$ cat config.mk
export PLATFORM = ihp-sg13g2
export DESIGN_NAME = pipe_reg
export DESIGN_NICKNAME = d
export VERILOG_FILES = /design/src/rtl/pipe_reg.sv
export SDC_FILE = /design/constraint.sdc
export NUM_CORES = 1
export LEC_CHECK = 0
export ABC_AREA = 1
export BUFFER_PORTS_ARGS = -buffer_cell sg13g2_buf_2
export CAP_MARGIN = 20
export CORE_MARGIN = 30
export CORE_UTILIZATION = 40
export DETAILED_ROUTE_END_ITERATION = 16
export PLACE_DENSITY = 0.71
export SKIP_LAST_GASP = 1
export SLEW_MARGIN = 20
export SYNTH_ARGS = -nofsm -noshare
export SYNTH_HDL_FRONTEND = slang
export SYNTH_SLANG_ARGS = --single-unit
$ cat constraint.sdc
create_clock -name clk -period 1.7 [get_ports clk]
set_clock_uncertainty 0.2 [all_clocks]
set_input_delay 0.17 -clock clk [delete_from_list [all_inputs] [get_ports clk]]
set_output_delay 0.17 -clock clk [all_outputs]
set_load 0.01 [all_outputs]
$ cat src/rtl/pipe_reg.sv
// pipe_reg: N-bit, DEPTH-stage elastic pipeline register with per-stage valid bits.
//
// Every stage holds a data word and a valid bit. Words move under a valid/ready
// handshake, and bubbles collapse: a stage advances whenever its successor is empty
// or is itself advancing. Words leave in strict FIFO order.
//
// Parameters:
//   N      data width in bits (>= 1)
//   DEPTH  number of register stages (>= 1); DEPTH = 1 is a single handshaked flop
//
// Ports:
//   clk        clock; all state updates on the rising edge
//   reset      synchronous, active-high; clears every valid bit and data register
//   flush      synchronous kill of all in-flight entries (data registers keep values)
//   in_valid   upstream presents a word on in
//   in_ready   pipe can accept this cycle (combinational through the advance chain)
//   in         upstream data word
//   out_valid  last stage holds a valid word
//   out_ready  downstream accepts this cycle
//   out        last-stage data word
//   occ        number of valid stages (only when PIPE_REG_OCC_EN is defined)
//
// Configuration macro:
//   PIPE_REG_OCC_EN  when defined, adds the registered occupancy counter and port occ.
//                    When undefined, the counter and port are absent; all other
//                    behaviour is unchanged.
//
// Priority of state updates: reset > flush > normal advance. While reset or flush is
// asserted no handshake takes effect, whatever in_ready/out_ready show.

module pipe_reg #(
  parameter int unsigned N     = 8,
  parameter int unsigned DEPTH = 2
) (
  input  logic         clk,
  input  logic         reset,
  input  logic         flush,
  input  logic         in_valid,
  output logic         in_ready,
  input  logic [N-1:0] in,
  output logic         out_valid,
  input  logic         out_ready,
  output logic [N-1:0] out
`ifdef PIPE_REG_OCC_EN
  ,
  output logic [$clog2(DEPTH+1)-1:0] occ
`endif
);

  // ---------------------------------------------------------------------------
  // Stage state
  // ---------------------------------------------------------------------------
  logic [N-1:0]     data_q [DEPTH];
  logic [N-1:0]     data_d [DEPTH];
  logic [DEPTH-1:0] v_q;
  logic [DEPTH-1:0] v_d;

  // adv[i]: stage i hands its word onward this cycle (to stage i+1, or out).
  // ld[i]:  stage i captures a new word this cycle.
  logic [DEPTH-1:0] adv;
  logic [DEPTH-1:0] ld;

  // ---------------------------------------------------------------------------
  // Advance chain, evaluated from the last stage back towards the input.
  // A running temporary carries adv[i+1] so the vector is never read while it is
  // being built; this keeps the chain a clean combinational ripple.
  // ---------------------------------------------------------------------------
  always_comb begin
    logic a;
    adv          = '0;
    a            = v_q[DEPTH-1] & out_ready;
    adv[DEPTH-1] = a;
    for (int i = int'(DEPTH) - 2; i >= 0; i--) begin
      a      = v_q[i] & (~v_q[i+1] | a);
      adv[i] = a;
    end
  end

  // Ready passes straight through a full pipe when the tail is draining, so a
  // full pipe with out_ready=1 still accepts a word every cycle.
  assign in_ready = ~v_q[0] | adv[0];

  // ---------------------------------------------------------------------------
  // Load terms: stage 0 loads from the input, stage i from stage i-1.
  // ---------------------------------------------------------------------------
  always_comb begin
    ld    = '0;
    ld[0] = in_valid & in_ready;
    for (int i = 1; i < int'(DEPTH); i++) begin
      ld[i] = adv[i-1];
    end
  end

  // ---------------------------------------------------------------------------
  // Next-state logic
  // ---------------------------------------------------------------------------
  always_comb begin
    for (int i = 0; i < int'(DEPTH); i++) begin
      data_d[i] = data_q[i];
    end
    v_d = v_q;

    if (reset) begin
      for (int i = 0; i < int'(DEPTH); i++) begin
        data_d[i] = '0;
      end
      v_d = '0;
    end else if (flush) begin
      // Kill in-flight entries only; data registers hold so out keeps its value.
      v_d = '0;
    end else begin
      for (int i = 0; i < int'(DEPTH); i++) begin
        if (ld[i]) begin
          data_d[i] = (i == 0) ? in : data_q[(i == 0) ? 0 : i - 1];
        end
        v_d[i] = ld[i] | (v_q[i] & ~adv[i]);
      end
    end
  end

  // Synchronous reset is folded into the next-state logic above.
  always_ff @(posedge clk) begin
    for (int i = 0; i < int'(DEPTH); i++) begin
      data_q[i] <= data_d[i];
    end
    v_q <= v_d;
  end

  // ---------------------------------------------------------------------------
  // Outputs
  // ---------------------------------------------------------------------------
  assign out       = data_q[DEPTH-1];
  assign out_valid = v_q[DEPTH-1];

`ifdef PIPE_REG_OCC_EN
  // ---------------------------------------------------------------------------
  // Occupancy counter: tracks the number of set valid bits. Accept and deliver
  // in the same cycle cancel out, so the count never exceeds DEPTH.
  // ---------------------------------------------------------------------------
  localparam int unsigned OccW = $clog2(DEPTH + 1);

  logic [OccW-1:0] occ_q;
  logic [OccW-1:0] occ_d;
  logic            occ_inc;
  logic            occ_dec;

  assign occ_inc = in_valid & in_ready;
  assign occ_dec = out_valid & out_ready;

  always_comb begin
    occ_d = occ_q;
    if (reset || flush) begin
      occ_d = '0;
    end else begin
      occ_d = occ_q + OccW'(occ_inc) - OccW'(occ_dec);
    end
  end

  always_ff @(posedge clk) begin
    occ_q <= occ_d;
  end

  assign occ = occ_q;
`endif

endmodule

==> key figures, run 1 <==
CTS
  • Clock-pin slew on the worst setup and hold paths: 0.05 ns
  • Depth of the CTS H-tree: 2
  • Post-CTS sizing: 0
  • Count of clock tree sinks: 18
  • CTS Buf Count: 5
  • Clock tree from TritonCTS: built
  • CTS Root Cell: sg13g2_buf_2
  • Quantity of hold-fixing buffers added after cts: 4
  • Clock latency at the later pin of the worst-skew pair: 0.19 ns
  • Number of buffers between clock root and the deepest sink: 2
  • Post-CTS Setup Bufs: 0

Timing
  • Post-layout min period: 1.48 ns
  • Maximum achievable frequency: 674 MHz
  • RSZ-0062 raised after global routing: no
  • Pins over their fanout limit: 0
  • Setup tns final: 0 ns
  • Least setup slack across all paths after layout: 0.217 ns
  • Fin crit share: 0.872
  • # setup viols final: 0
  • Remaining max-slew budget at the tightest pin: 0.899
  • Final hold vios: 0
  • Pins Over Slew Limit: 0
  • Transition time at the pin with the least slew margin: 0.253 ns

Yosys
  • Cell taking the most area after synthesis: sg13g2_dfrbpq_1
  • Mapped cell area: 1790 sq um
  • Ranking of synthesized cells by area: sg13g2_dfrbpq_1, sg13g2_nor2_2, sg13g2_nand2_1, sg13g2_nand3_1, sg13g2_nor2b_2
  • Count leader, synth: sg13g2_nand2_1
  • Syn Inst Count: 123
  • Number of unique standard cell types used by synthesis: 16
  • Synth warn: 1
  • Proportion of synthesized chip area in sequential cells: 0.492
  • Area share of the largest cell type after synthesis: 0.492
  • Average cell area after synthesis: 14.6 sq um
  • Leading cell types by count after synthesis: sg13g2_nand2_1, sg13g2_dfrbpq_1, sg13g2_nor2_2
  • Primary FF master, synth: sg13g2_dfrbpq_1
  • Post-synthesis register bit count: 18

Detailed routing
  • Detailed-route via count: 763
  • Metal2 layer wirelength in the final routing: 1.63 mm
  • Remaining DRCs: 0
  • Via density per instance: 4.54
  • Average routed wire per standard cell: 19.0 um
  • Post-detailed-route count of antenna-violating nets: 0
  • Metal3 wirelength from detailed routing: 1.56 mm
  • First-iteration detailed-routing DRC count: 28
  • First-pass iteration count of the detailed router: 4
  • Detailed-routed wire length on Metal4: 13 um
  • Wire length reported by the detailed router: 3.20 mm

Final layout
  • Footprint of the flip-flops and latches: 882 sq um
  • Number of inserted diodes: 0
  • Core utilization of the finished layout: 0.513
  • Filler cells: 269
  • Fraction of layout cells with a size suffix above 1: 0.345
  • Multi-input logic area: 684 sq um
  • Net total in the final layout: 181
  • Final instance area: 2180 sq um
  • Growth of design area from synthesis to finish: 21.8%

Pwr
  • Peak VDD IR: 7440 uV
  • Leakage: 136 nW
  • Pwr per Cell Area: 385 nW/um^2

Worst setup path
  • Endpoint class of the critical path: primary output
  • Launching point of the worst reg2reg path: v_q[0]
  • Arrival time at the worst endpoint: 1.11 ns
  • R2r setup slk: 0.44 ns
  • Endpoint of the worst-slack reg-to-reg timing path: v_q[0]
  • Cells on worst reg2reg path: 3
  • Required @ worst endpoint: 1.33 ns
  • Critical path launch point type: input pin
  • Maximum fanout along the worst path: 7
  • Critical path class: in2out

Global routing
  • Grt total ovfl: 0
  • Largest net degree at the start of global routing: 9
  • Antenna violations before repair: 0
  • Number of global-route vias before repair: 846
  • Wire length of the first global-routing pass: 5.11 mm
  • Aggregate global-route resource usage: 0.0301

Floorplan
  • Core Footprint: 4260 sq um
  • Height of the chip: 127 um
  • Top-Level Pins: 23
  • Area enclosed by the die boundary: 16,100 sq um
  • Starting density of the core: 0.421
  • FP Rows: 17
  • Tap cells: 0
  • Width of the chip: 127 um

Outcome
  • Run status: finished clean

Placed design
  • Post-place instance area: 2060 sq um
  • Post-DP HPWL: 2.54 mm
  • Dpl ws: 0.490 ns
  • Input/output buffers: 22
  • Final RePlAce weighted congestion: 0.527

Min path
  • Sink of the worst hold path: data_q[0][7]
  • Worst min-delay path category: in2reg
  • Cells on Worst Hold Path: 4
  • Start point of the worst min-delay path: reset

Job
  • Number of maximum-capacitance violations: 0
==> per-stage QoR <==
| step | power, mW | instances | hold WS, ns |
|---|---|---|---|
| floorplan | 0.667 | 140 | 0.0694 |
| global placement | 0.688 | 157 | 0.101 |
| detailed placement | 0.689 | 157 | 0.101 |
| CTS | 0.848 | 168 | 0.0161 |
| global route | 0.874 | 168 | 0.0251 |
| finish | 0.841 | 168 | 0.0314 |
==> kinds of logic after synthesis <==
family          after synthesis  synth area share
simple gates                 71             0.371
buf+inv                      31             0.122
flops                        18             0.492
compound gates                2            0.0101
other cells                   1           0.00405
==> worst max-delay path by stage <==
stage	end	slack (ns)	start
finish	in_ready	0.22	out_ready
global placement	data_q[0][7]	0.57	out_ready
floorplan	data_q[0][10]	0.76	v_q[0]
CTS	in_ready	0.22	out_ready
global route	in_ready	0.19	out_ready
detailed placement	data_q[0][5]	0.49	out_ready
==> sequential cells by signal, summed over array words and instances, names as in the netlist <==
| name | flops |
|---|---|
| v_q | 2 |
| data_q | 16 |
==> worst max-delay path: stages <==
cell                  delay [ns]
sg13g2_dlygate4sd3_1        0.36
sg13g2_buf_2                0.08
sg13g2_inv_2                0.04
sg13g2_nand3_1              0.17
sg13g2_buf_1                0.18
sg13g2_buf_2                0.12
==> cell usage in the layout (no fill, tap or decap) <==
master	count
sg13g2_inv_4	2
sg13g2_inv_2	1
sg13g2_dlygate4sd3_1	4
sg13g2_dfrbpq_1	18
sg13g2_inv_1	19
sg13g2_nand2b_1	1
sg13g2_a21oi_1	2
sg13g2_nand2_2	2
sg13g2_nand3_1	17
sg13g2_nor2_2	18
sg13g2_buf_1	6
sg13g2_nor2b_2	8
sg13g2_and2_1	1
sg13g2_tiehi	18
sg13g2_nand2_1	24
sg13g2_buf_2	27
==> routing by layer <==
| layer | vias to the layer above | track usage | share of wire |
|---|---|---|---|
| Metal1 | 445 | - | - |
| Metal2 | 312 | 0.0676 | 0.51 |
| Metal3 | 6 | 0.0541 | 0.49 |
| Metal4 | 0 | 0 | 0.0041 |
| Metal5 | - | 0 | 0 |
==> power breakdown <==
part | switching (mW) | total [mW] | internal, mW
registers | 0.00505 | 0.598 | 0.593
logic | 0.0429 | 0.0863 | 0.0434
clock network | 0.0943 | 0.156 | 0.0620
==> area by class of cell <==
| class | instances | share of cell area |
|---|---|---|
| multi-input combinational | 73 | 0.313 |
| timing repair buffer | 32 | 0.141 |
| sequential | 18 | 0.404 |
| tie | 18 | 0.0599 |
| clock buffer | 5 | 0.0208 |
| clock inverter | 2 | 0.00499 |
| inverter | 20 | 0.0557 |
(Power assumes the default switching activity.)
==> run 2, diff against run 1 <==
--- a/config.mk
+++ b/config.mk
@@ -5,13 +5,12 @@
 export SDC_FILE = /design/constraint.sdc
 export NUM_CORES = 1
 export LEC_CHECK = 0
-export ABC_AREA = 1
 export BUFFER_PORTS_ARGS = -buffer_cell sg13g2_buf_2
 export CAP_MARGIN = 20
 export CORE_MARGIN = 30
 export CORE_UTILIZATION = 40
 export DETAILED_ROUTE_END_ITERATION = 16
-export PLACE_DENSITY = 0.71
+export PLACE_DENSITY = 0.72
 export SKIP_LAST_GASP = 1
 export SLEW_MARGIN = 20
 export SYNTH_ARGS = -nofsm -noshare
==> run 2 against run 1 <==
- via count down 14%
- non-clock buffer count fell by 4
- worst hold slack got worse by 0.0051 ns
- count of clock-buffer cells in the layout unchanged
- synthesized cell count fell by 27%
- sequential share of layout area up 4.9 points
- critical path depth fell by 1
- routed wire length is 8.5% lower
- total power fell by 5.5%
- design area shrank 11%
- largest power group unchanged
- highest routed layer unchanged
==> key figures, run 2 <==
Yosys
  • Synth warn: 1
  • Primary FF master, synth: sg13g2_dfrbpq_1
  • Cell taking the most area after synthesis: sg13g2_dfrbpq_1
  • Syn Inst Count: 90
  • Post-synthesis register bit count: 18
  • Ranking of synthesized cells by area: sg13g2_dfrbpq_1, sg13g2_mux2_1, sg13g2_nor2b_1, sg13g2_a21oi_1, sg13g2_buf_1
  • Number of unique standard cell types used by synthesis: 15
  • Average cell area after synthesis: 17.7 sq um
  • Mapped cell area: 1600 sq um
  • Area share of the largest cell type after synthesis: 0.552
  • Proportion of synthesized chip area in sequential cells: 0.552
  • Count leader, synth: sg13g2_dfrbpq_1
  • Leading cell types by count after synthesis: sg13g2_dfrbpq_1, sg13g2_nor2b_1, sg13g2_buf_1

Timing
  • Remaining max-slew budget at the tightest pin: 0.906
  • Transition time at the pin with the least slew margin: 0.235 ns
  • Fin crit share: 0.748
  • Maximum achievable frequency: 786 MHz
  • Least setup slack across all paths after layout: 0.428 ns
  • Setup tns final: 0 ns
  • # setup viols final: 0
  • Pins Over Slew Limit: 0
  • Post-layout min period: 1.27 ns
  • Final hold vios: 0
  • Hold Slack: 0.0262 ns
  • RSZ-0062 raised after global routing: no
  • Pins over their fanout limit: 0

Worst setup path
  • Arrival time at the worst endpoint: 1.15 ns
  • Library cell contributing the largest single delay on the critical path: sg13g2_dlygate4sd3_1
  • CP peak stage delay: 0.36 ns
  • Critical path launch point type: input pin
  • Maximum fanout along the worst path: 8
  • Buffers and inverters on the worst path: 2
  • Endpoint class of the critical path: flip-flop
  • Critical-path cell list: dlygate4sd3_1 > buf_2 > nand2b_1 > a21oi_2 > mux2_1
  • Critical path class: in2reg
  • Worst path top cell family by delay: buffers and inverters
  • Required @ worst endpoint: 1.57 ns

Final layout
  • Final instance area: 1950 sq um
  • Fraction of layout cells with a size suffix above 1: 0.231
  • Top register by number of flip-flops: data_q
  • Net total in the final layout: 143
  • Growth of design area from synthesis to finish: 21.9%
  • Number of flip-flops in the largest register: 16
  • Most common library cell in the layout ignoring fill and taps: sg13g2_buf_2
  • Number of inserted diodes: 0
  • Most frequent cells in the layout: sg13g2_buf_2, sg13g2_dfrbpq_1, sg13g2_tiehi, sg13g2_nor2b_1, sg13g2_a21oi_1
  • Largest registers: data_q: 16 flops, v_q: 2 flops

Detailed routing
  • First-iteration detailed-routing DRC count: 41
  • Average routed wire per standard cell: 22.5 um
  • Detailed-routed wire length on Metal4: 26 um
  • Wire length reported by the detailed router: 2.93 mm
  • Via density per instance: 5.05
  • Remaining DRCs: 0
  • Metal3 wirelength from detailed routing: 1.36 mm
  • Post-detailed-route count of antenna-violating nets: 0
  • Detailed-route via count: 656
  • Metal2 layer wirelength in the final routing: 1.54 mm
  • First-pass iteration count of the detailed router: 4

Pwr
  • Leakage: 119 nW
  • Total design power: 794 uW
  • Pwr per Cell Area: 408 nW/um^2
  • Peak VDD IR: 2630 uV

Global routing
  • Largest net degree at the start of global routing: 9
  • Metal3 usage in global routing: 0.0470
  • Aggregate global-route resource usage: 0.0285
  • Antenna violations before repair: 0
  • Grt total ovfl: 0
  • GR Layer Usage Metal4: 0
  • Highest-utilization routing layer at the global route stage: Metal2
  • Metal2 track demand over resource in global routing: 0.0694
  • Wire length of the first global-routing pass: 4.61 mm
  • Number of global-route vias before repair: 748

Placed design
  • Final RePlAce weighted congestion: 0.491
  • Post-place instance area: 1860 sq um
  • Dpl ws: 0.601 ns
  • Post-DP HPWL: 2.34 mm
  • Input/output buffers: 22

Floorplan
  • Width of the chip: 123 um
  • FP Rows: 16
  • Starting density of the core: 0.420
  • Top-Level Pins: 23
  • Core Footprint: 3800 sq um
  • Tap cells: 0
  • Area enclosed by the die boundary: 15,200 sq um
  • Height of the chip: 123 um

CTS
  • Clock latency at the later pin of the worst-skew pair: 0.19 ns
  • Clock-pin slew on the worst setup and hold paths: 0.06 ns
  • CTS Root Cell: sg13g2_buf_2
  • Count of clock tree sinks: 18
  • Clock tree from TritonCTS: built
  • Depth of the CTS H-tree: 2
  • CTS Buf Count: 5
  • Quantity of hold-fixing buffers added after cts: 2
  • Post-CTS Setup Bufs: 0
  • Number of buffers between clock root and the deepest sink: 2
  • Post-CTS sizing: 0

Outcome
  • Run status: finished clean

Job
  • Number of maximum-capacitance violations: 0

Min path
  • Worst min-delay path category: in2reg
## run 2: cell types whose count changed after synthesis, moves of 2 or more
cell	delta
sg13g2_inv_4	-2
sg13g2_nand2_1	-23
sg13g2_nor3_1	+2
sg13g2_nand3_1	-9
sg13g2_o21ai_1	+8
sg13g2_nor2b_1	+16
sg13g2_a21oi_1	+7
sg13g2_nand2b_1	+2
sg13g2_inv_1	-17
sg13g2_nand2_2	-2
sg13g2_mux2_1	+8
sg13g2_nor2b_2	-6
sg13g2_nor2_2	-18
## run 2: cells by family after synthesis
group / Yosys count / synth area share
AND/OR/NAND/NOR: 33 / 0.190
AO/OA/AOI/OAI: 18 / 0.106
flip-flops: 18 / 0.552
buffers and inverters: 12 / 0.0568
multiplexers: 8 / 0.0909
other: 1 / 0.00455
## run 2: path summary, 6_finish.rpt
path	from	to	slack (ns)	depth (start not counted)
max	flush	data_q[0][3]	0.43	5
min	out_ready	v_q[1]	0.03	4
max reg2reg	v_q[1]	data_q[0][9]	0.61	4
min reg2reg	data_q[0][0]	data_q[0][8]	0.11	2
## run 2: area by class of cell
class	count	area, sq um
multi-input combinational	59	617
clock buffer	5	45.4
fill	244	1860
timing repair buffer	28	261
tie	18	131
sequential	18	882
clock inverter	2	10.9
## run 2: power by group
group	switching (mW)	internal, mW	total [mW]
logic	0.0230	0.0294	0.0525
registers	0.00427	0.584	0.588
clock network	0.0918	0.0619	0.154
## run 2: worst reg2reg max path, stage delays in order, from the launching register on
cell	delay [ns]
sg13g2_dfrbpq_1	0.21
sg13g2_nor2b_2	0.17
sg13g2_buf_1	0.19
sg13g2_o21ai_1	0.10
sg13g2_a21oi_1	0.08
## run 2: layer usage
layer | vias to the layer above | part of all wire
Metal1 | 373 | -
Metal4 | 0 | 0.0089
Metal2 | 277 | 0.53
Metal5 | - | 0
Metal3 | 6 | 0.46
## run 2: stage by stage
step,util,cells
global route,0.512,130
CTS,0.512,130
floorplan,-,107
finish,0.512,130
global placement,0.489,121
detailed placement,0.489,121
==> run 3, diff against run 2 <==
--- a/config.mk
+++ b/config.mk
@@ -10,7 +10,7 @@
 export CORE_MARGIN = 30
 export CORE_UTILIZATION = 40
 export DETAILED_ROUTE_END_ITERATION = 16
-export PLACE_DENSITY = 0.72
+export PLACE_DENSITY = 0.75
 export SKIP_LAST_GASP = 1
 export SLEW_MARGIN = 20
 export SYNTH_ARGS = -nofsm -noshare
==> constraint.sdc (replaced) <==
create_clock -name clk -period 1.1 [get_ports clk]
set_clock_uncertainty 0.2 [all_clocks]
set_input_delay 0.11 -clock clk [delete_from_list [all_inputs] [get_ports clk]]
set_output_delay 0.11 -clock clk [all_outputs]
set_load 0.01 [all_outputs]
==> run 3 against run 2 <==
- utilization grew 4.8 points
- die area is the same
- design area grew 9.4%
- first-iteration DRC count shrank 27%
- routed wire length grew 0.27%
- register-to-register slack lost 0.54 ns
- critical endpoint is now data_q[0][8]
==> key figures, run 3 (synthesized netlist as in run 2, its figures left out) <==
Worst setup path
  • Arrival time at the worst endpoint: 0.94 ns
  • R2r setup slk: 0.07 ns
  • Endpoint class of the critical path: flip-flop
  • Endpoint of the worst-slack reg-to-reg timing path: data_q[0][4]
  • Cells on worst reg2reg path: 3
  • Critical path launch point type: input pin
  • Maximum fanout along the worst path: 8
  • Launching point of the worst reg2reg path: v_q[1]
  • Setup crit start: flush
  • CP peak stage delay: 0.41 ns
  • Required @ worst endpoint: 0.96 ns
  • Critical-path cell list: buf_2 > dlygate4sd3_1 > nor2b_2 > nand3_1 > a21oi_1
  • Library cell contributing the largest single delay on the critical path: sg13g2_dlygate4sd3_1
  • Critical path class: in2reg

CTS
  • Depth of the CTS H-tree: 2
  • CTS Buf Count: 5
  • Number of buffers between clock root and the deepest sink: 2
  • Clock-pin slew on the worst setup and hold paths: 0.05 ns
  • CTS Root Cell: sg13g2_buf_2
  • Clock tree from TritonCTS: built
  • Count of clock tree sinks: 18
  • Clock latency at the later pin of the worst-skew pair: 0.19 ns

Floorplan
  • Core Footprint: 3800 sq um
  • Top-Level Pins: 23
  • Height of the chip: 123 um
  • Tap cells: 0
  • Width of the chip: 123 um
  • Starting density of the core: 0.420
  • FP Rows: 16
  • Area enclosed by the die boundary: 15,200 sq um

Final layout
  • Fraction of layout cells with a size suffix above 1: 0.243
  • Net total in the final layout: 153
  • Multi-input logic area: 628 sq um
  • Most common library cell in the layout ignoring fill and taps: sg13g2_buf_2
  • Footprint of the flip-flops and latches: 882 sq um
  • Most frequent cells in the layout: sg13g2_buf_2, sg13g2_dfrbpq_1, sg13g2_tiehi, sg13g2_nor2b_1, sg13g2_dlygate4sd3_1
  • Number of inserted diodes: 0
  • Core utilization of the finished layout: 0.560
  • Largest registers: data_q: 16 flops, v_q: 2 flops
  • Number of flip-flops in the largest register: 16
  • Growth of design area from synthesis to finish: 33.4%
  • Filler cells: 214
  • Top register by number of flip-flops: data_q

Pwr
  • Reported net switching power: 183 uW
  • Sequential Power Share: 0.729
  • Comb pwr share: 0.083
  • Peak VDD IR: 4010 uV
  • Leakage: 117 nW
  • Proportion of total power due to net switching: 0.147
  • Clock power frac: 0.188
  • Int Power: 1.06 mW
  • Pwr per Cell Area: 586 nW/um^2

Global routing
  • Largest net degree at the start of global routing: 9
  • Highest-utilization routing layer at the global route stage: Metal2
  • Aggregate global-route resource usage: 0.0278
  • Metal3 usage in global routing: 0.0438
  • Number of global-route vias before repair: 731
  • Wire length of the first global-routing pass: 4.59 mm
  • Grt total ovfl: 0
  • GR Layer Usage Metal4: 0
  • Metal2 track demand over resource in global routing: 0.0706
  • Antenna violations before repair: 0

Detailed routing
  • Via density per instance: 4.95
  • Average routed wire per standard cell: 21.0 um
  • Detailed-route via count: 693
  • Wire length reported by the detailed router: 2.94 mm
  • First-iteration detailed-routing DRC count: 30
  • Post-detailed-route count of antenna-violating nets: 0
  • First-pass iteration count of the detailed router: 4
  • Remaining DRCs: 0

Timing
  • Post-layout min period: 1.08 ns
  • Pins over their fanout limit: 0
  • Transition time at the pin with the least slew margin: 0.235 ns
  • Setup tns final: 0 ns
  • Final hold vios: 0
  • Maximum achievable frequency: 925 MHz
  • RSZ-0062 raised after global routing: no
  • Hold Slack: 0.0499 ns
  • Pins Over Slew Limit: 0
  • # setup viols final: 0
  • Remaining max-slew budget at the tightest pin: 0.906
  • Fin crit share: 0.983

Job
  • Number of maximum-capacitance violations: 0

Min path
  • Start point of the worst min-delay path: out_ready
  • Worst min-delay path category: in2reg
  • Cells on Worst Hold Path: 5
  • Sink of the worst hold path: v_q[1]

Outcome
  • Run status: finished clean

Placed design
  • Post-DP HPWL: 2.22 mm
  • Input/output buffers: 22
  • Final RePlAce weighted congestion: 0.490
run 3: changes by cell type in the layout (fill, tap and decap cells not counted), sizes merged:
cell         delta
buf             +1
dlygate4sd3     +9
run 3: power groups by stage:
| stage | Clock [mW] | Sequential, mW | Combinational, mW |
|---|---|---|---|
| after floorplan | 0 | 0.921 | 0.0527 |
| after CTS | 0.243 | 0.909 | 0.101 |
| after global routing | 0.275 | 0.908 | 0.113 |
| final | 0.234 | 0.909 | 0.104 |
| after detailed placement | 0 | 0.923 | 0.0776 |
| after global placement | 0 | 0.923 | 0.0767 |
run 3: worst max-delay path by stage:
stage / endpoint / cells past startpoint
after detailed placement: data_q[0][15] / 4
after floorplan: data_q[0][0] / 3
final: data_q[0][8] / 5
after CTS: data_q[0][12] / 4
after global routing: in_ready / 3
after global placement: data_q[0][11] / 4
run 3: worst max-delay path, delay by kind of cell:
| family | cells | cell delay [ns] |
|---|---|---|
| buffers and inverters | 2 | 0.47 |
| AND/OR/NAND/NOR | 2 | 0.27 |
| AO/OA/AOI/OAI | 1 | 0.09 |
run 3: per-stage QoR:
stage	instances	total power [mW]	setup WS (ns)	cell area (sq um)
2_1_floorplan	107	0.973	0.121	1720
3_3_place_gp	121	0.999	0.0748	1870
3_5_place_dp	121	1.00	0.0429	1870
4_1_cts	139	1.25	0.0152	2110
5_1_grt	140	1.30	0.00181	2130
6_report	140	1.25	0.0188	2130
run 3: timing repair:
item | CTS | global route
endpoints found under the setup margin | 0 | 14
hold endpoints to repair | 11 | 0
hold buffers | 11 | 0
gates resized for setup | 0 | 3
setup buffers | 0 | 1
run 3: routing by layer:
layer / wire length, um / up-vias
Metal3: 1290 / 4
Metal1: - / 392
Metal5: 0 / -
Metal2: 1640 / 297
Metal4: 11 / 0
run 3: final cells by class:
class,count,area share
sequential,18,0.414
tie,18,0.0613
multi-input combinational,59,0.295
clock inverter,2,0.00511
clock buffer,5,0.0213
timing repair buffer,38,0.204
